The PDK used here is ASAP7 with modified .lib files: the timing, capacitance and power values were changed, while the .lef, .gds and wire RC files are unchanged. All results below are for the modified .lib, and differ from what the original PDK gives.

--- src/rtl/stack_seq_pkg.sv ---
// Shared encodings and state types for the stack-op sequencer and its byte engine.
package stack_seq_pkg;

  localparam logic [2:0] OP_PUSH = 3'b000;
  localparam logic [2:0] OP_POP  = 3'b001;
  localparam logic [2:0] OP_CALL = 3'b010;
  localparam logic [2:0] OP_RET  = 3'b011;
  localparam logic [2:0] OP_LDSP = 3'b100;

  localparam logic [7:0] STACK_TOP_DEF = 8'h7F;

  typedef enum logic [1:0] {IDLE, BYTE, LDSP, DONE} top_state_t;

  typedef enum logic [2:0] {B_IDLE, B_INC, B_WR, B_RA, B_RD, B_DEC} byte_state_t;

  function automatic logic is_pop_op(input logic [2:0] op);
    return (op == OP_POP) || (op == OP_RET);
  endfunction

  function automatic logic is_two_byte(input logic [2:0] op);
    return (op == OP_CALL) || (op == OP_RET);
  endfunction

  // PUSH/POP/CALL/RET all live in the lower half of the op space.
  function automatic logic is_byte_op(input logic [2:0] op);
    return ~op[2];
  endfunction

endpackage

--- src/rtl/stack_byte_engine.sv ---
// Single-byte push/pop engine: drives SP push/pop/rd strobes and the RAM byte port.
module stack_byte_engine
  import stack_seq_pkg::*;
#(
  parameter int DATA_W = 8,
  parameter int ADDR_W = 8,
  parameter logic [ADDR_W-1:0] STACK_TOP = STACK_TOP_DEF
) (
  input  logic              clock,
  input  logic              reset,
  input  logic              start,
  input  logic              dir,
  input  logic [DATA_W-1:0] byte_in,
  output logic              done,
  output logic [DATA_W-1:0] byte_out,
  output logic              ovf_hit,
  output logic              unf_hit,
  output logic              sp_push,
  output logic              sp_pop,
  output logic              sp_rd,
  input  logic [ADDR_W-1:0] sp_rdata,
  output logic [ADDR_W-1:0] ram_addr,
  output logic [DATA_W-1:0] ram_wdata,
  output logic              ram_we,
  output logic              ram_re,
  input  logic [DATA_W-1:0] ram_rdata
);

  byte_state_t state, state_nxt, launch;
  logic [DATA_W-1:0] byte_q;

  always_ff @(posedge clock) begin
    if (reset) begin
      state  <= B_IDLE;
      byte_q <= '0;
    end else begin
      state <= state_nxt;
      if (state == B_RD) byte_q <= ram_rdata;
    end
  end

  // done is raised in the last cycle of a byte so the next byte can start back-to-back.
  always_comb begin
    state_nxt = state;
    launch    = dir ? B_RA : B_INC;
    done      = 1'b0;
    ovf_hit   = 1'b0;
    unf_hit   = 1'b0;
    sp_push   = 1'b0;
    sp_pop    = 1'b0;
    sp_rd     = 1'b0;
    ram_addr  = '0;
    ram_wdata = '0;
    ram_we    = 1'b0;
    ram_re    = 1'b0;
    case (state)
      B_IDLE: if (start) state_nxt = launch;
      B_INC: begin
        sp_push   = 1'b1;
        sp_rd     = 1'b1;
        ovf_hit   = (sp_rdata == STACK_TOP);
        state_nxt = B_WR;
      end
      B_WR: begin
        sp_rd     = 1'b1;
        ram_addr  = sp_rdata;
        ram_we    = 1'b1;
        ram_wdata = byte_in;
        done      = 1'b1;
        state_nxt = start ? launch : B_IDLE;
      end
      B_RA: begin
        sp_rd     = 1'b1;
        ram_addr  = sp_rdata;
        ram_re    = 1'b1;
        unf_hit   = (sp_rdata == '0);
        state_nxt = B_RD;
      end
      B_RD: state_nxt = B_DEC;
      B_DEC: begin
        sp_pop    = 1'b1;
        done      = 1'b1;
        state_nxt = start ? launch : B_IDLE;
      end
      default: state_nxt = B_IDLE;
    endcase
  end

  assign byte_out = byte_q;

endmodule

--- src/rtl/stack_op_sequencer.sv ---
// Command-level sequencer for PUSH/POP/CALL/RET/LDSP on an 8051-style stack.
module stack_op_sequencer
  import stack_seq_pkg::*;
#(
  parameter int DATA_W = 8,
  parameter int ADDR_W = 8,
  parameter logic [ADDR_W-1:0] STACK_TOP = STACK_TOP_DEF
) (
  input  logic                clock,
  input  logic                reset,
  input  logic                cmd_valid,
  output logic                cmd_ready,
  input  logic [2:0]          cmd_op,
  input  logic [2*DATA_W-1:0] cmd_data,
  output logic                rsp_valid,
  output logic [2*DATA_W-1:0] rsp_data,
  output logic                ovf,
  output logic                unf,
  output logic                sp_push,
  output logic                sp_pop,
  output logic                sp_rd,
  output logic                sp_wr,
  output logic [ADDR_W-1:0]   sp_wdata,
  input  logic [ADDR_W-1:0]   sp_rdata,
  output logic [ADDR_W-1:0]   ram_addr,
  output logic [DATA_W-1:0]   ram_wdata,
  output logic                ram_we,
  output logic                ram_re,
  input  logic [DATA_W-1:0]   ram_rdata
);

  top_state_t state, state_nxt;
  logic [2:0]          op_q;
  logic [2*DATA_W-1:0] data_q;
  logic [2*DATA_W-1:0] res_q;
  logic                idx_q;
  logic                ovf_pend;
  logic                unf_pend;
  logic                eng_start;
  logic                eng_dir;
  logic                eng_done;
  logic                eng_ovf_hit;
  logic                eng_unf_hit;
  logic [DATA_W-1:0]   eng_byte_in;
  logic [DATA_W-1:0]   eng_byte_out;

  // CALL pushes the low byte first; RET therefore pops the high byte first.
  assign eng_byte_in = idx_q ? data_q[2*DATA_W-1:DATA_W] : data_q[DATA_W-1:0];

  stack_byte_engine #(
    .DATA_W   (DATA_W),
    .ADDR_W   (ADDR_W),
    .STACK_TOP(STACK_TOP)
  ) u_engine (
    .clock    (clock),
    .reset    (reset),
    .start    (eng_start),
    .dir      (eng_dir),
    .byte_in  (eng_byte_in),
    .done     (eng_done),
    .byte_out (eng_byte_out),
    .ovf_hit  (eng_ovf_hit),
    .unf_hit  (eng_unf_hit),
    .sp_push  (sp_push),
    .sp_pop   (sp_pop),
    .sp_rd    (sp_rd),
    .sp_rdata (sp_rdata),
    .ram_addr (ram_addr),
    .ram_wdata(ram_wdata),
    .ram_we   (ram_we),
    .ram_re   (ram_re),
    .ram_rdata(ram_rdata)
  );

  always_ff @(posedge clock) begin
    if (reset) state <= IDLE;
    else       state <= state_nxt;
  end

  // The engine is started on the accept edge itself so its first strobe lands in N+1.
  always_comb begin
    state_nxt = state;
    cmd_ready = 1'b0;
    eng_start = 1'b0;
    eng_dir   = is_pop_op(op_q);
    sp_wr     = 1'b0;
    sp_wdata  = '0;
    rsp_valid = 1'b0;
    rsp_data  = '0;
    ovf       = 1'b0;
    unf       = 1'b0;
    case (state)
      IDLE: begin
        cmd_ready = 1'b1;
        eng_dir   = is_pop_op(cmd_op);
        if (cmd_valid) begin
          if (is_byte_op(cmd_op)) begin
            eng_start = 1'b1;
            state_nxt = BYTE;
          end else begin
            state_nxt = LDSP;
          end
        end
      end
      BYTE: begin
        if (eng_done) begin
          if (is_two_byte(op_q) && !idx_q) eng_start = 1'b1;
          else                             state_nxt = DONE;
        end
      end
      LDSP: begin
        if (op_q == OP_LDSP) begin
          sp_wr    = 1'b1;
          sp_wdata = data_q[ADDR_W-1:0];
        end
        state_nxt = DONE;
      end
      DONE: begin
        rsp_valid = 1'b1;
        rsp_data  = res_q;
        ovf       = ovf_pend;
        unf       = unf_pend;
        state_nxt = IDLE;
      end
      default: state_nxt = IDLE;
    endcase
  end

  always_ff @(posedge clock) begin
    if (reset) begin
      op_q     <= OP_PUSH;
      data_q   <= '0;
      res_q    <= '0;
      idx_q    <= 1'b0;
      ovf_pend <= 1'b0;
      unf_pend <= 1'b0;
    end else begin
      if (state == IDLE && cmd_valid) begin
        op_q   <= cmd_op;
        data_q <= cmd_data;
        res_q  <= '0;
        idx_q  <= 1'b0;
      end
      if (state == BYTE && eng_done) begin
        idx_q <= 1'b1;
        if (is_pop_op(op_q)) begin
          if (op_q == OP_RET && !idx_q) res_q[2*DATA_W-1:DATA_W] <= eng_byte_out;
          else                          res_q[DATA_W-1:0]        <= eng_byte_out;
        end
      end
      if (eng_ovf_hit) ovf_pend <= 1'b1;
      if (eng_unf_hit) unf_pend <= 1'b1;
      if (state == DONE) begin
        ovf_pend <= 1'b0;
        unf_pend <= 1'b0;
      end
    end
  end

endmodule

--- config.mk ---
export PLATFORM = asap7
export DESIGN_NAME = stack_op_sequencer
export DESIGN_NICKNAME = d
export VERILOG_FILES = /design/src/rtl/stack_seq_pkg.sv /design/src/rtl/stack_byte_engine.sv /design/src/rtl/stack_op_sequencer.sv
export SDC_FILE = /design/constraint.sdc
export NUM_CORES = 1
export LEC_CHECK = 0
export BUFFER_PORTS_ARGS = -buffer_cell BUFx3_ASAP7_75t_R
export CAP_MARGIN = 20
export CORE_ASPECT_RATIO = 2
export CORE_UTILIZATION = 50
export CORNER = TC
export DETAILED_ROUTE_END_ITERATION = 12
export PLACE_DENSITY_LB_ADDON = 0.2
export SLEW_MARGIN = 15
export SYNTH_ARGS = -nofsm -noshare
export SYNTH_HDL_FRONTEND = slang
export SYNTH_SLANG_ARGS = --single-unit
export TC_NLDM_LIB_FILES = /design/modified/asap7sc7p5t_AO_RVT_TT_nldm_211120.lib /design/modified/asap7sc7p5t_INVBUF_RVT_TT_nldm_220122.lib /design/modified/asap7sc7p5t_OA_RVT_TT_nldm_211120.lib /design/modified/asap7sc7p5t_SIMPLE_RVT_TT_nldm_211120.lib /design/modified/asap7sc7p5t_SEQ_RVT_TT_nldm_220123.lib
--- constraint.sdc ---
# times in ps, capacitances in fF
create_clock -name clock -period 440 [get_ports clock]
set_input_delay 22 -clock clock [delete_from_list [all_inputs] [get_ports clock]]
set_output_delay 22 -clock clock [all_outputs]
set_load 3 [all_outputs]
--- asap7_excerpts/config.mk ---
# From asap7/config.mk (excerpt)
# A value set with ?= is a default, which the design's own settings replace.
export DONT_USE_CELLS          = *x1p*_ASAP7* *xp*_ASAP7*
export DONT_USE_CELLS          += SDF* ICG*
export IO_PLACER_H             ?= M4
export IO_PLACER_V             ?= M5
export PLACE_DENSITY ?= 0.60
export MIN_ROUTING_LAYER       ?= M2
export MIN_CLK_ROUTING_LAYER   ?= M4
export MAX_ROUTING_LAYER       ?= M7
--- asap7_excerpts/tech.lef ---
# From asap7/lef/asap7_tech_1x_201209.lef (excerpt)
LAYER M1
  TYPE ROUTING ;
  DIRECTION VERTICAL ;
  PITCH 0.036 ;
  WIDTH 0.018 ;
END M1
LAYER M2
  TYPE ROUTING ;
  DIRECTION HORIZONTAL ;
  WIDTH 0.018 ;
  PITCH 0.045 0.036 ;
END M2
LAYER M3
  TYPE ROUTING ;
  DIRECTION VERTICAL ;
  PITCH 0.036 ;
  WIDTH 0.018 ;
END M3
LAYER M4
  TYPE ROUTING ;
  DIRECTION HORIZONTAL ;
  PITCH 0.048 ;
  WIDTH 0.024 ;
END M4
LAYER M5
  TYPE ROUTING ;
  DIRECTION VERTICAL ;
  PITCH 0.048 ;
  WIDTH 0.024 ;
END M5
LAYER M6
  TYPE ROUTING ;
  DIRECTION HORIZONTAL ;
  PITCH 0.064 ;
  WIDTH 0.032 ;
END M6
LAYER M7
  TYPE ROUTING ;
  DIRECTION VERTICAL ;
  PITCH 0.064 ;
  WIDTH 0.032 ;
  TYPE ROUTING ;
  DIRECTION VERTICAL ;
END M7
# From asap7/lef/asap7sc7p5t_28_R_1x_220121a.lef (excerpt)
SITE asap7sc7p5t
  CLASS CORE ;
  SIZE 0.054 BY 0.270 ;
END asap7sc7p5t
--- asap7_excerpts/setRC.tcl ---
# From asap7/setRC.tcl (excerpt)
# kohm/um and fF/um, for estimates until the routed wires are extracted.
set_layer_rc -layer M2 -resistance 4.62311E-02 -capacitance 1.84542E-01
set_layer_rc -layer M3 -resistance 3.63251E-02 -capacitance 1.53955E-01
set_layer_rc -layer M4 -resistance 2.03083E-02 -capacitance 1.89434E-01
set_layer_rc -layer M5 -resistance 1.93005E-02 -capacitance 1.71593E-01
set_layer_rc -layer M6 -resistance 1.18619E-02 -capacitance 1.76146E-01
set_layer_rc -layer M7 -resistance 1.25311E-02 -capacitance 1.47030E-01
set_wire_rc -signal -resistance 3.23151E-02 -capacitance 1.73323E-01
set_wire_rc -clock -resistance 5.13971E-02 -capacitance 1.44549E-01
--- asap7_excerpts/modified/cells.lib ---
/* modified .lib (not the original values) */
/* Excerpt of the modified library that the flow read. It holds, for a selection of cell families,
   the type with the most total area after synthesis (run 1). It also covers part of the worst setup
   path after layout (run 1). Delay tables are given for some arcs of that path, cut to the rows and
   columns near its slews and loads. Of an arc's conditions, only those that set its delay on the
   path are kept. The other tables are samples, cut to their first index points. All files have the
   units and conditions of the first. Other cells, attributes and tables are omitted. */
/* /design/modified/asap7sc7p5t_AO_RVT_TT_nldm_211120.lib (modified) */
library (asap7sc7p5t_AO_RVT_TT_nldm_211120) {
  delay_model : table_lookup;
  capacitive_load_unit (1,ff);
  leakage_power_unit : "1pW";
  time_unit : "1ps";
  voltage_unit : "1V";
  input_threshold_pct_fall : 50;
  input_threshold_pct_rise : 50;
  nom_voltage : 0.7;
  output_threshold_pct_fall : 50;
  output_threshold_pct_rise : 50;
  slew_lower_threshold_pct_fall : 10;
  slew_lower_threshold_pct_rise : 10;
  slew_upper_threshold_pct_fall : 90;
  slew_upper_threshold_pct_rise : 90;
  lu_table_template (delay_template_7x7_x1) {
    variable_1 : input_net_transition;
    variable_2 : total_output_net_capacitance;
  }
  cell (AOI21x1_ASAP7_75t_R) {
    area : 0.11664;
    leakage_power () {
      value : 239.953;
    }
    pin (Y) {
      direction : output;
      function : "(!A1 * !B) + (!A2 * !B)";
      timing () {
        related_pin : "A1";
        timing_sense : negative_unate;
        timing_type : combinational;
        cell_rise (delay_template_7x7_x1) {
          index_1 ("5, 10, 20");
          index_2 ("0.36, 0.72");
          values ( \
            "13.3229, 15.8144", \
            "15.3565, 17.8244", \
            "18.3907, 21.3616" \
          );
        }
      }
    }
    pin (A1) {
      direction : input;
      capacitance : 0.934517;
    }
    pin (A2) {
      direction : input;
      capacitance : 0.809163;
    }
    pin (B) {
      direction : input;
      capacitance : 0.952871;
    }
  }
}
/* /design/modified/asap7sc7p5t_INVBUF_RVT_TT_nldm_220122.lib (modified) */
library (asap7sc7p5t_INVBUF_RVT_TT_nldm_211120) {
  lu_table_template (delay_template_7x7_x1) {
    variable_1 : input_net_transition;
    variable_2 : total_output_net_capacitance;
  }
  power_lut_template (power_template_7x7_x1) {
    variable_1 : input_transition_time;
    variable_2 : total_output_net_capacitance;
  }
  cell (BUFx2_ASAP7_75t_R) {
    area : 0.0729;
    leakage_power () {
      value : 274.216;
    }
    pin (Y) {
      direction : output;
      function : "A";
      internal_power () {
        related_pin : "A";
        rise_power (power_template_7x7_x1) {
          index_1 ("5, 10");
          index_2 ("1.44, 2.88");
          values ( \
            "0.199862, 0.20942", \
            "0.19567, 0.204434" \
          );
        }
      }
    }
    pin (A) {
      direction : input;
      capacitance : 0.55565;
    }
  }
  cell (BUFx3_ASAP7_75t_R) {
    area : 0.08748;
    pin (Y) {
      direction : output;
      function : "A";
      timing () {
        related_pin : "A";
        timing_sense : positive_unate;
        timing_type : combinational;
        cell_fall (delay_template_7x7_x1) {
          index_1 ("20, 40");
          index_2 ("2.88, 5.76");
          values ( \
            "25.6906, 29.6512", \
            "32.3911, 36.483" \
          );
        }
      }
    }
    pin (A) {
      direction : input;
      capacitance : 0.654774;
    }
  }
  cell (INVx1_ASAP7_75t_R) {
    area : 0.04374;
    leakage_power () {
      value : 123.293;
    }
    pin (Y) {
      direction : output;
      function : "!A";
      timing () {
        related_pin : "A";
        timing_sense : negative_unate;
        timing_type : combinational;
        cell_rise (delay_template_7x7_x1) {
          index_1 ("80, 160, 320");
          index_2 ("2.88, 5.76, 11.52");
          values ( \
            "48.4259, 67.8995, 97.4415", \
            "66.3263, 93.4635, 132.625", \
            "90.3238, 128.565, 183.481" \
          );
        }
      }
    }
    pin (A) {
      direction : input;
      capacitance : 0.526939;
    }
  }
}
/* /design/modified/asap7sc7p5t_OA_RVT_TT_nldm_211120.lib (modified) */
library (asap7sc7p5t_OA_RVT_TT_nldm_211120) {
  lu_table_template (delay_template_7x7_x1) {
    variable_1 : input_net_transition;
    variable_2 : total_output_net_capacitance;
  }
  power_lut_template (power_template_7x7_x1) {
    variable_1 : input_transition_time;
    variable_2 : total_output_net_capacitance;
  }
  cell (OA211x2_ASAP7_75t_R) {
    area : 0.11664;
    leakage_power () {
      value : 343.828;
    }
    pin (Y) {
      direction : output;
      function : "(A1 * B * C) + (A2 * B * C)";
      timing () {
        related_pin : "C";
        timing_sense : positive_unate;
        timing_type : combinational;
        when : "(A1 * A2 * B)";
        cell_fall (delay_template_7x7_x1) {
          index_1 ("20, 40, 80");
          index_2 ("1.44, 2.88");
          values ( \
            "77.0503, 84.5059", \
            "91.0864, 98.531", \
            "117.287, 124.853" \
          );
        }
      }
      internal_power () {
        related_pin : "C";
        when : "(!A1 * A2 * B)";
        rise_power (power_template_7x7_x1) {
          index_1 ("5, 10");
          index_2 ("1.44, 2.88");
          values ( \
            "0.178802, 0.184675", \
            "0.176929, 0.182935" \
          );
        }
      }
    }
    pin (A1) {
      direction : input;
      capacitance : 0.444164;
    }
    pin (A2) {
      direction : input;
      capacitance : 0.470386;
    }
    pin (B) {
      direction : input;
      capacitance : 0.358369;
    }
    pin (C) {
      direction : input;
      capacitance : 0.368053;
    }
  }
}
/* /design/modified/asap7sc7p5t_SIMPLE_RVT_TT_nldm_211120.lib (modified) */
library (asap7sc7p5t_SIMPLE_RVT_TT_nldm_211120) {
  lu_table_template (delay_template_7x7_x1) {
    variable_1 : input_net_transition;
    variable_2 : total_output_net_capacitance;
  }
  cell (AND3x1_ASAP7_75t_R) {
    area : 0.08748;
    leakage_power () {
      value : 159.201;
    }
    pin (Y) {
      direction : output;
      function : "(A * B * C)";
      timing () {
        related_pin : "A";
        timing_sense : positive_unate;
        timing_type : combinational;
        cell_rise (delay_template_7x7_x1) {
          index_1 ("5, 10, 20");
          index_2 ("0.72, 1.44");
          values ( \
            "21.0271, 24.6582", \
            "22.271, 25.9476", \
            "25.0225, 28.5933" \
          );
        }
      }
    }
    pin (A) {
      direction : input;
      capacitance : 0.55437;
    }
    pin (B) {
      direction : input;
      capacitance : 0.519834;
    }
    pin (C) {
      direction : input;
      capacitance : 0.519153;
    }
  }
  cell (NAND2x1_ASAP7_75t_R) {
    area : 0.08748;
    leakage_power () {
      value : 135.941;
    }
    pin (Y) {
      direction : output;
      function : "(!A) + (!B)";
      timing () {
        related_pin : "B";
        timing_sense : negative_unate;
        timing_type : combinational;
        cell_fall (delay_template_7x7_x1) {
          index_1 ("80, 160");
          index_2 ("0.72, 1.44");
          values ( \
            "23.3324, 31.2263", \
            "28.1345, 38.8661" \
          );
        }
      }
    }
    pin (A) {
      direction : input;
      capacitance : 0.92087;
    }
    pin (B) {
      direction : input;
      capacitance : 0.921008;
    }
  }
  cell (NOR2x1_ASAP7_75t_R) {
    area : 0.08748;
    leakage_power () {
      value : 196.13;
    }
    pin (Y) {
      direction : output;
      function : "(!A * !B)";
      timing () {
        related_pin : "A";
        timing_sense : negative_unate;
        timing_type : combinational;
        cell_rise (delay_template_7x7_x1) {
          index_1 ("5, 10");
          index_2 ("0.72, 1.44, 2.88");
          values ( \
            "14.2441, 18.55, 27.0328", \
            "16.5517, 20.8917, 29.4186" \
          );
        }
      }
    }
    pin (A) {
      direction : input;
      capacitance : 0.821115;
    }
    pin (B) {
      direction : input;
      capacitance : 0.834088;
    }
  }
  cell (OR2x2_ASAP7_75t_R) {
    area : 0.08748;
    leakage_power () {
      value : 213.264;
    }
    pin (Y) {
      direction : output;
      function : "(A) + (B)";
      timing () {
        related_pin : "A";
        timing_sense : positive_unate;
        timing_type : combinational;
        cell_rise (delay_template_7x7_x1) {
          index_1 ("5, 10, 20");
          index_2 ("1.44, 2.88");
          values ( \
            "20.5591, 24.3079", \
            "22.5194, 26.2859", \
            "26.2612, 29.9791" \
          );
        }
      }
    }
    pin (A) {
      direction : input;
      capacitance : 0.390172;
    }
    pin (B) {
      direction : input;
      capacitance : 0.400988;
    }
  }
}
/* /design/modified/asap7sc7p5t_SEQ_RVT_TT_nldm_220123.lib (modified) */
library (asap7sc7p5t_SEQ_RVT_TT_nldm_220123) {
  lu_table_template (delay_template_7x7) {
    variable_1 : input_net_transition;
    variable_2 : total_output_net_capacitance;
  }
  power_lut_template (passive_power_template_7x1) {
    variable_1 : input_transition_time;
  }
  cell (DFFHQNx1_ASAP7_75t_R) {
    area : 0.2916;
    leakage_power () {
      value : 383.661;
    }
    pin (QN) {
      direction : output;
      function : "IQN";
      timing () {
        related_pin : "CLK";
        timing_sense : non_unate;
        timing_type : rising_edge;
        cell_fall (delay_template_7x7) {
          index_1 ("10, 20, 40, 80");
          index_2 ("5.76, 11.52");
          values ( \
            "83.3452, 106.859", \
            "87.0779, 110.6", \
            "93.496, 117.036", \
            "102.329, 125.859" \
          );
        }
      }
    }
    pin (CLK) {
      direction : input;
      capacitance : 0.422515;
      internal_power () {
        when : "(!D * !QN)";
        fall_power (passive_power_template_7x1) {
          index_1 ("5, 10, 20");
          values ( \
            "0.56236, 0.558997, 0.553216" \
          );
        }
      }
    }
    pin (D) {
      direction : input;
      capacitance : 0.497352;
    }
    ff (IQN,IQNN) {
      clocked_on : "CLK";
      next_state : "!D";
    }
  }
}
The following results are with the modified .lib, not the original.
[After elaboration in Yosys (flattened, before gate mapping)]
Index checks and enable logic that the tools add are counted.
Word-level totals
  bits in registers: 51
  latch bits: 0
  bits in writable memories: 0
  bits in read-only memories: 0
  memories kept: 0
Cells by class
  add/sub/neg operators: 0
  $mul: 0
  divide/modulo/power cells: 0
  magnitude comparators: 0
  eq/ne operators: 19
  shift operators: 0
  multiplexer cells: 42
  bitwise gates (word level): 0
  reduce and logical (&&, ||, !) cells: 17
Operator list (number)
  $mux 16: 4
  $mux 8: 7
  $mux 1: 21
  $eq 3x2->1 const B: 5
  $pmux 3 s5: 1
  $mux 2: 5
  $eq 3x1->1 const B: 3
  $eq 3x3->1 const B: 3
  $eq 8x7->1 const B: 1
  $logic_not 8->1: 1
  $pmux 2 s4: 1
  $mux 3: 2
  $ne 2x2->1 const B: 3
  $reduce_or 2->1: 3
  $eq 2x2->1 const B: 2
  $logic_and 1x1->1: 4
  $logic_not 3->1: 1
  $logic_or 1x1->1: 3
  $reduce_and 3->1: 1
  $reduce_or 3->1: 1
  $eq 2x1->1 const B: 1
  $logic_not 2->1: 1
  $ne 2x1->1 const B: 1
  $pmux 1 s2: 1
  2 further kinds: 2

[Longest topological paths before layout]
Gate-level depths: netlist (run 1).
  depth after elaboration: 8
  gate-level depth with buffers: 7
  depth with buffers taken out: 6

[Modules after synthesis]
Synthesis (run 1) repeated with hierarchy kept, for this count alone.
Unflattened totals
  cell total of the unflattened synthesis: 363
  area, all modules: 41.699 µm²
By module, submodules not included
  stack_op_sequencer: times used 1, cells an instance 270, area each 31.449 µm²
  stack_byte_engine: times used 1, cells an instance 93, area each 10.250 µm²

[Worst setup path after synthesis (run 1)]
Ideal clock, no wire load.
  path type: register to register
  from: reg state[1]
  to: reg u_engine.state[2]
  setup time: 24.0 ps
  data arrival time: 291.8 ps
  data required time: 416.0 ps
  setup slack: 124.2 ps
  cell stages (with the launch flop): 8
  period minus slack after synthesis: 315.8 ps
  cells stage by stage: DFFHQNx1 NAND2x2 INVx3 NAND2x2 BUFx3 OA21x2 NOR2x1 OA21x2
On the way
  longest elaborated chain between the ends: 3
Ends and longest elaborated chain
  start, declared: line stack_op_sequencer.sv:32  | top_state_t state, state_nxt;
  start signal, assigned: line stack_op_sequencer.sv:77  | else state <= state_nxt;
  $eq 2x1->1 or $logic_not 2->1 (tied branches): line stack_op_sequencer.sv:92  | case (state)
  $pmux 1 s2 (*): line stack_op_sequencer.sv:92
  $ne 2x1->1 (no source line) (*)
  end signal, assigned: line stack_byte_engine.sv:37  | state <= state_nxt;
  end, declared: line stack_byte_engine.sv:29  | byte_state_t state, state_nxt, launch;
Mark *: on every way between the ends. The rest lies on a longest branch, timed or not.
A chain may end at the register's enable or synchronous reset.

[Worst setup path after layout (run 1)]
  from: reg idx_q
  to: out ram_wdata[2]
On the way
  longest elaborated chain between the ends: 2
Ends and longest elaborated chain
  start, declared: line stack_op_sequencer.sv:36  | logic idx_q;
  start signal, assigned: line stack_op_sequencer.sv:134  | idx_q <= 1'b0;
  start signal, assigned: line stack_op_sequencer.sv:142  | idx_q <= 1'b0;
  start signal, assigned: line stack_op_sequencer.sv:145  | idx_q <= 1'b1;
  $mux 8: line stack_op_sequencer.sv:48  | assign eng_byte_in = idx_q ? data_q[2*DATA_W-1:DATA_W] : data_q[DATA_W-1:0];
  $mux 8: line stack_byte_engine.sv:56  | case (state)
  end, declared: line stack_op_sequencer.sv:26  | output logic [DATA_W-1:0] ram_wdata,
No other way between the ends.

[Cells and area after synthesis (run 1), for the excerpt's cell types]
Cells by type
  DFFHQNx1: number 51, area of all instances 14.872 µm²
  OA211x2: number 37, area of all instances 4.316 µm²
  BUFx2: number 49, area of all instances 3.572 µm²
  OR2x2: number 29, area of all instances 2.537 µm²
  NAND2x1: number 28, area of all instances 2.449 µm²
  NOR2x1: number 26, area of all instances 2.274 µm²
  AOI21x1: number 17, area of all instances 1.983 µm²
  AND3x1: number 16, area of all instances 1.400 µm²
  INVx1: number 21, area of all instances 0.919 µm²
  BUFx3: number 5, area of all instances 0.437 µm²
  other types (19): number 57, area of all instances 5.876 µm²
  all cells: number 336, area of all instances 40.634 µm²

[Worst setup path after layout (run 1), arc by arc]
Extracted parasitics: loads include the wires, and delays are computed at the effective capacitance, not at the whole load.
Start of the path
  path type: register to output
  clock arrival at the launching flip-flop: 60.5 ps
Arcs
  DFFHQNx1: arc CLK -> QN, transitions rise -> fall, input wire delay 0.0 ps, input transition 27.1 ps, load capacitance 9.30 fF, cell delay 102.8 ps
  INVx1: arc A -> Y, transitions fall -> rise, input wire delay 1.1 ps, input transition 91.6 ps, load capacitance 6.49 fF, cell delay 75.1 ps
  NAND2x1: arc B -> Y, transitions rise -> fall, input wire delay 1.1 ps, input transition 95.1 ps, load capacitance 0.43 fF, cell delay 20.9 ps
  OA211x2: arc C -> Y, transitions fall -> fall, input wire delay 0.0 ps, input transition 28.8 ps, load capacitance 0.97 fF, cell delay 80.8 ps
  BUFx3: arc A -> Y, transitions fall -> fall, input wire delay 0.1 ps, input transition 25.1 ps, load capacitance 3.18 fF, cell delay 27.7 ps
End of the path
  data arrival time: 370.4 ps
  data required time: 418.0 ps
  setup slack: 47.6 ps

The following results are with the modified .lib, not the original.
==> results.md, run 1 <==
- Status: completed
- Worst skew pair latency: between 60 and 70 ps
- Worst-path maximum fanout: 12
- Startpoint Class: flip-flop
- CTS tree: built
- Sequential share of the synthesized area: 0.366
- Drc violations: 0
- Final Hold Fails: 0
- CTS max path bufs: 2
- F_max: 2550 MHz
- Slew margin rel.: 0.618
- Crit path buf inv count: 2
- CTS clk-pin slew, worst paths: 27 ps
- # diodes: 0
- Fin Hold WS: 9.58 ps
- GRT Util Overall: 0.0845
- Initial Utilization: 0.518
- Area of the multi-input gates: 20.2 sq um
- Vias in the first global route: slightly below 3000
- Syn. warnings: 1
- Number of gates resized after CTS: 0
- Root buf cell: BUFx4
- Pint: around 0.20 mW
- Num CTS Buffers: 5
- Syn_nets: between 300 and 400
- Slew @ Worst Pin: about 120 ps
- Crit end category: primary output
- Final WL: 808 microns
- Crit-path cells: INVx1 > NAND2x1 > OA211x2 > BUFx3
- Maximum VDD drop: ~1.5 mV
- RSZ-0062 raised after global routing: no
- TritonCTS Sinks: a little over 50
- Share of cells above drive strength 1: 0.495
- Clock network power share: 0.243
- Pwr/cell area: approximately 5500 mW/mm^2
- Final #Nets: around 420
- Yosys reg bits: between 50 and 60
- Max Cap Viol: 0
- Die Width: approximately 8.4 microns
- Worst Skew: 4.11 ps
- Die height: ~15 microns
- Largest stage delay on the critical path: approximately 100 ps
- Port bufs: between 80 and 90
- Crit path DAT: approximately 370 ps
- Final setup vio count: 0
- H-tree Lvls: 2
- Vias post-DR: approximately 2900
- Switching share of power: 0.261
- Distinct cells, synth: 29
- HP Class: input pin to flip-flop
- Cell area after synthesis: slightly above 40 sq um
- Average wire per standard cell: 1.71 microns
- Flop pwr share: 0.559
- Vias per cell: 6.14
- Fin crit share: 0.892
- Area occupied by registers: 14.9 sq um
- Fillcell total: roughly 450
- TNS Setup: 0 ps
- Fin crit period: slightly below 400 ps
- Core area: about 78 sq um
- Routability cong.: slightly above 0.5
- Die area: approximately 120 sq um
- Ports: just under 90
- Largest net degree at the start of global routing: 26
- Critical Path RT: approximately 420 ps
- Global route total overflow: 0
- First-pass GRT wire length: roughly 1300 microns
- Routed Antenna Nets: 0
- Synth Area per Inst: around 0.12 sq um
- Core Rows: 46
- Crit-path slowest cell: DFFHQNx1
- Critical setup path kind: flip-flop to primary output
- Gate power share: 0.198
- Max-slew violation count: 0
- DP Wirelength: roughly 630 microns
- Drt initial violations: 66
- Leakage power: 87.3 nW
- Switching Power: 0.0691 mW
- Area grow syn2layout: 17.7%
- Cell family with most CP delay: flip-flops
- Post-synthesis cell count: about 340
- DR pass1 iterations: 4
[tightest hold or removal path, cell delays in order]
cell	delay, ps
BUFx3	19
AO21x1	33
AND3x1	16
[Yosys cell counts (all sizes together)]
cell / n / area [sq um]
OR2: 29 / 2.54
OA21: 5 / 0.510
OR5: 2 / 0.248
AOI21: 17 / 1.98
OR4: 3 / 0.306
AO22: 1 / 0.131
AND5: 3 / 0.350
AO21: 5 / 0.437
AO211: 2 / 0.467
INV: 27 / 1.37
AOI211: 1 / 0.175
NOR2: 26 / 2.27
OA211: 37 / 4.32
AO32: 1 / 0.117
AND2: 5 / 0.437
AND3: 16 / 1.40
DFFHQN: 51 / 14.9
NAND2: 30 / 2.74
OR3: 19 / 1.69
AND4: 1 / 0.117
BUF: 55 / 4.16
[placed cells by master, fill, tap and decap left out, drive strengths merged, types with 2 or more instances in the layout]
| cell type | count |
|---|---|
| OA211 | 37 |
| OR4 | 3 |
| OA21 | 5 |
| BUF | 97 |
| AND5 | 3 |
| AO211 | 2 |
| NAND2 | 30 |
| INV | 29 |
| OR2 | 29 |
| AND3 | 16 |
| AOI21 | 17 |
| OR5 | 2 |
| NOR2 | 26 |
| AND2 | 5 |
| OR3 | 19 |
| AO21 | 5 |
| DFFHQN | 51 |
[logic make-up after synthesis]
group | after synthesis | share of synthesized area
AND/OR/NAND/NOR | 134 | 0.298
buffers and inverters | 82 | 0.136
AO/OA/AOI/OAI | 69 | 0.200
flip-flops | 51 | 0.366
[flip-flops by register name (all words and copies together), names as in the netlist, 2 cells and up]
register,cells
data_q,16
op_q,3
res_q,16
state,2
u_engine.byte_out,8
u_engine.state,3
[power groups by stage]
stage / clock network [mW] / registers [mW] / logic [mW]
floorplan: 0 / 0.153 / 0.0429
global placement: 0 / 0.154 / 0.0518
detailed placement: 0 / 0.154 / 0.0520
CTS: 0.0651 / 0.148 / 0.0525
global route: 0.0686 / 0.148 / 0.0551
finish: 0.0642 / 0.148 / 0.0525
[final timing paths]
kind | start | end | depth (start not counted) | slack (ps)
setup / recovery | idx_q$_SDFFE_PP0P_ | ram_wdata[2] | 4 | 48
hold / removal | cmd_valid | state[0]$_SDFFE_PP0P_ | 3 | 10
setup reg to reg | u_engine.state[2]$_SDFFE_PP0P_ | res_q[14]$_SDFF_PP0_ | 6 | 91
hold reg to reg | unf_pend$_SDFFE_PP0P_ | unf_pend$_SDFFE_PP0P_ | 1 | 78
[routing by layer]
metal | GRT usage | vias to the layer above | routed length (microns)
M7 | 0 | - | 0
M6 | 0 | 0 | 0
M5 | 0.0349 | 0 | 47
M4 | 0.0334 | 61 | 57
M3 | 0.195 | 133 | 447
M2 | 0.144 | 1523 | 255
M1 | - | 1182 | -
[cell type report]
cell class              count  area share
well taps                  92      0.0561
multi-input cells         203       0.423
clock inverters             2     0.00244
flip-flops and latches     51       0.311
inverters                  27      0.0287
clock buffers               5      0.0107
repair buffers             92       0.168
[what timing repair did]
action | CTS | global route
hold buffers | 1 | 1
endpoints found under the hold margin | 1 | 1
setup buffers | 0 | 0
[per-stage QoR]
stage          worst slack (ps)  utilization  total power, mW  cells  area (sq um)
4_1_cts                    45.3        0.608            0.266    471          47.7
3_5_place_dp                105        0.599            0.206    463          47.0
3_3_place_gp                109        0.599            0.206    463          47.0
6_report                   47.6        0.609            0.265    472          47.8
2_1_floorplan               124            -            0.196    336          40.6
5_1_grt                    28.3        0.609            0.272    472          47.8
Note: power is estimated with default switching activity, not from simulation.
==> run 2, diff against run 1 <==
--- a/config.mk
+++ b/config.mk
@@ -11,9 +11,10 @@
 export CORE_UTILIZATION = 50
 export CORNER = TC
 export DETAILED_ROUTE_END_ITERATION = 12
-export PLACE_DENSITY_LB_ADDON = 0.2
+export PLACE_DENSITY = 0.75
 export SLEW_MARGIN = 15
 export SYNTH_ARGS = -nofsm -noshare
 export SYNTH_HDL_FRONTEND = slang
 export SYNTH_SLANG_ARGS = --single-unit
 export TC_NLDM_LIB_FILES = /design/modified/asap7sc7p5t_AO_RVT_TT_nldm_211120.lib /design/modified/asap7sc7p5t_INVBUF_RVT_TT_nldm_220122.lib /design/modified/asap7sc7p5t_OA_RVT_TT_nldm_211120.lib /design/modified/asap7sc7p5t_SIMPLE_RVT_TT_nldm_211120.lib /design/modified/asap7sc7p5t_SEQ_RVT_TT_nldm_220123.lib
+export TNS_END_PERCENT = 100
The following results are with the modified .lib, not the original.
==> run 2 against run 1 <==
Compared with the run above: sequential share of layout area is 0.11 points lower; via count is 0.52% higher; clock skew is 0.64 ps higher; final cell count increased by 0.21%; core utilization grew 0.22 points; register-to-register slack worse by 5 ps; first-iteration DRC count increased by 29%; sequential power about the same; global-route usage increased by 0.097 points; hold slack worse by 3.2 ps; highest routed layer unchanged.
==> results.md, run 2 (synthesis results as in run 1) <==
- Number of gates resized after CTS: 0
- Ports: 88
- Crit-path cells: INVx1 > NAND2x1 > OA211x2 > BUFx3
- M3 routed WL: ~440 microns
- Startpoint Class: flip-flop
- Vias per cell: between 6 and 7
- Largest stage delay on the critical path: about 100 ps
- DP Wirelength: between 600 and 700 microns
- CTS clk-pin slew, worst paths: 30 ps
- Share of cells above drive strength 1: 0.499
- Core area: 78.5 sq um
- Final WS setup: 43.8 ps
- Maximum VDD drop: about 1.8 mV
- Final setup vio count: 0
- Core Rows: 46
- Crit path DAT: roughly 370 ps
- TNS Setup: 0 ps
- Crit end category: primary output
- First-pass GRT wire length: 1310 microns
- Area of the multi-input gates: between 20 and 25 sq um
- Drt initial violations: 85
- Critical Path RT: 418 ps
- Cell family with most CP delay: buffers and inverters
- Global route total overflow: 0
- Area occupied by registers: 14.9 sq um
- Slew margin rel.: 0.599
- Final Hold Fails: 0
- R2R Setup Slk: roughly 86 ps
- Die height: about 15 microns
- Max-slew violation count: 0
- TritonCTS Sinks: 51
- Status: completed
- Final #Nets: around 420
- Vias post-DR: roughly 2900
- CTS tree: built
- Pwr/cell area: about 5700 mW/mm^2
- Leakage power: about 90 nW
- Commonest non-fill, non-tap cell in the layout: BUFx3
- Critical setup path kind: flip-flop to primary output
- Initial Utilization: 0.518
- M4 wire length: roughly 57 microns
- Crit path buf inv count: 2
- Worst skew pair latency: ~63 ps
- Vias in the first global route: 2878
- GRT Util Overall: 0.0855
- Routed Antenna Nets: 0
- HP Class: input pin to flip-flop
- Die Width: 8.37 microns
- Drc violations: 0
- Crit-path slowest cell: DFFHQNx1
- Fillcell total: 463
- Area grow syn2layout: 18.1%
- RSZ-0062 raised after global routing: no
- Worst-path maximum fanout: 12
- Routability cong.: approximately 0.54
- # diodes: 0
- Die area: 124 sq um
- DR pass1 iterations: 2
- Fin crit share: 0.900
- Slew @ Worst Pin: approximately 130 ps
- Final WL: 814 microns
- Fin crit period: around 400 ps
- CTS max path bufs: 2
- Average wire per standard cell: 1.72 microns
- Largest net degree at the start of global routing: 25
- Setup WS pre-CTS: about 100 ps
- Port bufs: 87
- Root buf cell: BUFx4
- H-tree Lvls: 2
- Num CTS Buffers: 5
- Worst Skew: between 4 and 5 ps
- F_max: between 2000 and 3000 MHz
- Max Cap Viol: 0
- Commonest cells after routing, fill and taps aside: 90 x BUFx3, 51 x DFFHQNx1, 37 x OA211x2
- M2 WL: 263 microns
-- run 2: cell types whose count changed in the layout (fill, tap and decap cells not counted), sizes merged --
cell / delta
INV: +1
-- run 2: tightest hold or removal path, delay by kind of cell --
kind / cells / cell delay [ps]
AND/OR/NAND/NOR: 1 / 16
buffers and inverters: 1 / 19
AO/OA/AOI/OAI: 1 / 33
-- run 2: layout make-up --
cell class / instances / area share
timing repair buffer: 92 / 0.167
sequential: 51 / 0.310
clock buffer: 5 / 0.0106
multi-input combinational: 203 / 0.422
inverter: 27 / 0.0286
tap: 92 / 0.0559
clock inverter: 3 / 0.00608
-- run 2: per-layer routing --
layer	GRT usage	vias up	share of wire
M7	0	-	0
M2	0.151	1524	0.32
M1	-	1183	-
M3	0.191	148	0.54
M4	0.0310	59	0.070
M6	0	0	0
M5	0.0411	0	0.068
-- run 2: report_power, final --
group | internal [mW] | switching, mW | leakage [nW]
Combinational | 0.0278 | 0.0243 | 66.9
Clock | 0.0283 | 0.0439 | 2.06
Sequential | 0.142 | 0.00579 | 18.9
Total | 0.198 | 0.0739 | 87.9
-- run 2: timing repair --
| item | 4_1_cts | 5_1_grt |
|---|---|---|
| hold buffers | 2 | 0 |
| endpoints found under the hold margin | 17 | 0 |
| setup buffers | 0 | 0 |
-- run 2: final timing paths --
kind	startpoint	to	depth (start not counted)
worst min-delay path	cmd_valid	state[0]$_SDFFE_PP0P_	3
worst min register to register	unf_pend$_SDFFE_PP0P_	unf_pend$_SDFFE_PP0P_	1
worst max-delay path	idx_q$_SDFFE_PP0P_	ram_wdata[2]	4
worst max register to register	u_engine.state[2]$_SDFFE_PP0P_	res_q[10]$_SDFF_PP0_	6
-- run 2: metrics by stage --
step / util / power, mW / std cells / hold WS [ps] / instance area, sq um
3_5_place_dp: 0.599 / 0.206 / 463 / 71.3 / 47.0
5_1_grt: 0.611 / 0.281 / 473 / 3.91 / 48.0
4_1_cts: 0.611 / 0.274 / 473 / 4.76 / 48.0
2_1_floorplan: - / 0.196 / 336 / 49.1 / 40.6
6_report: 0.611 / 0.272 / 473 / 6.38 / 48.0
3_3_place_gp: 0.599 / 0.205 / 463 / 70.8 / 47.0
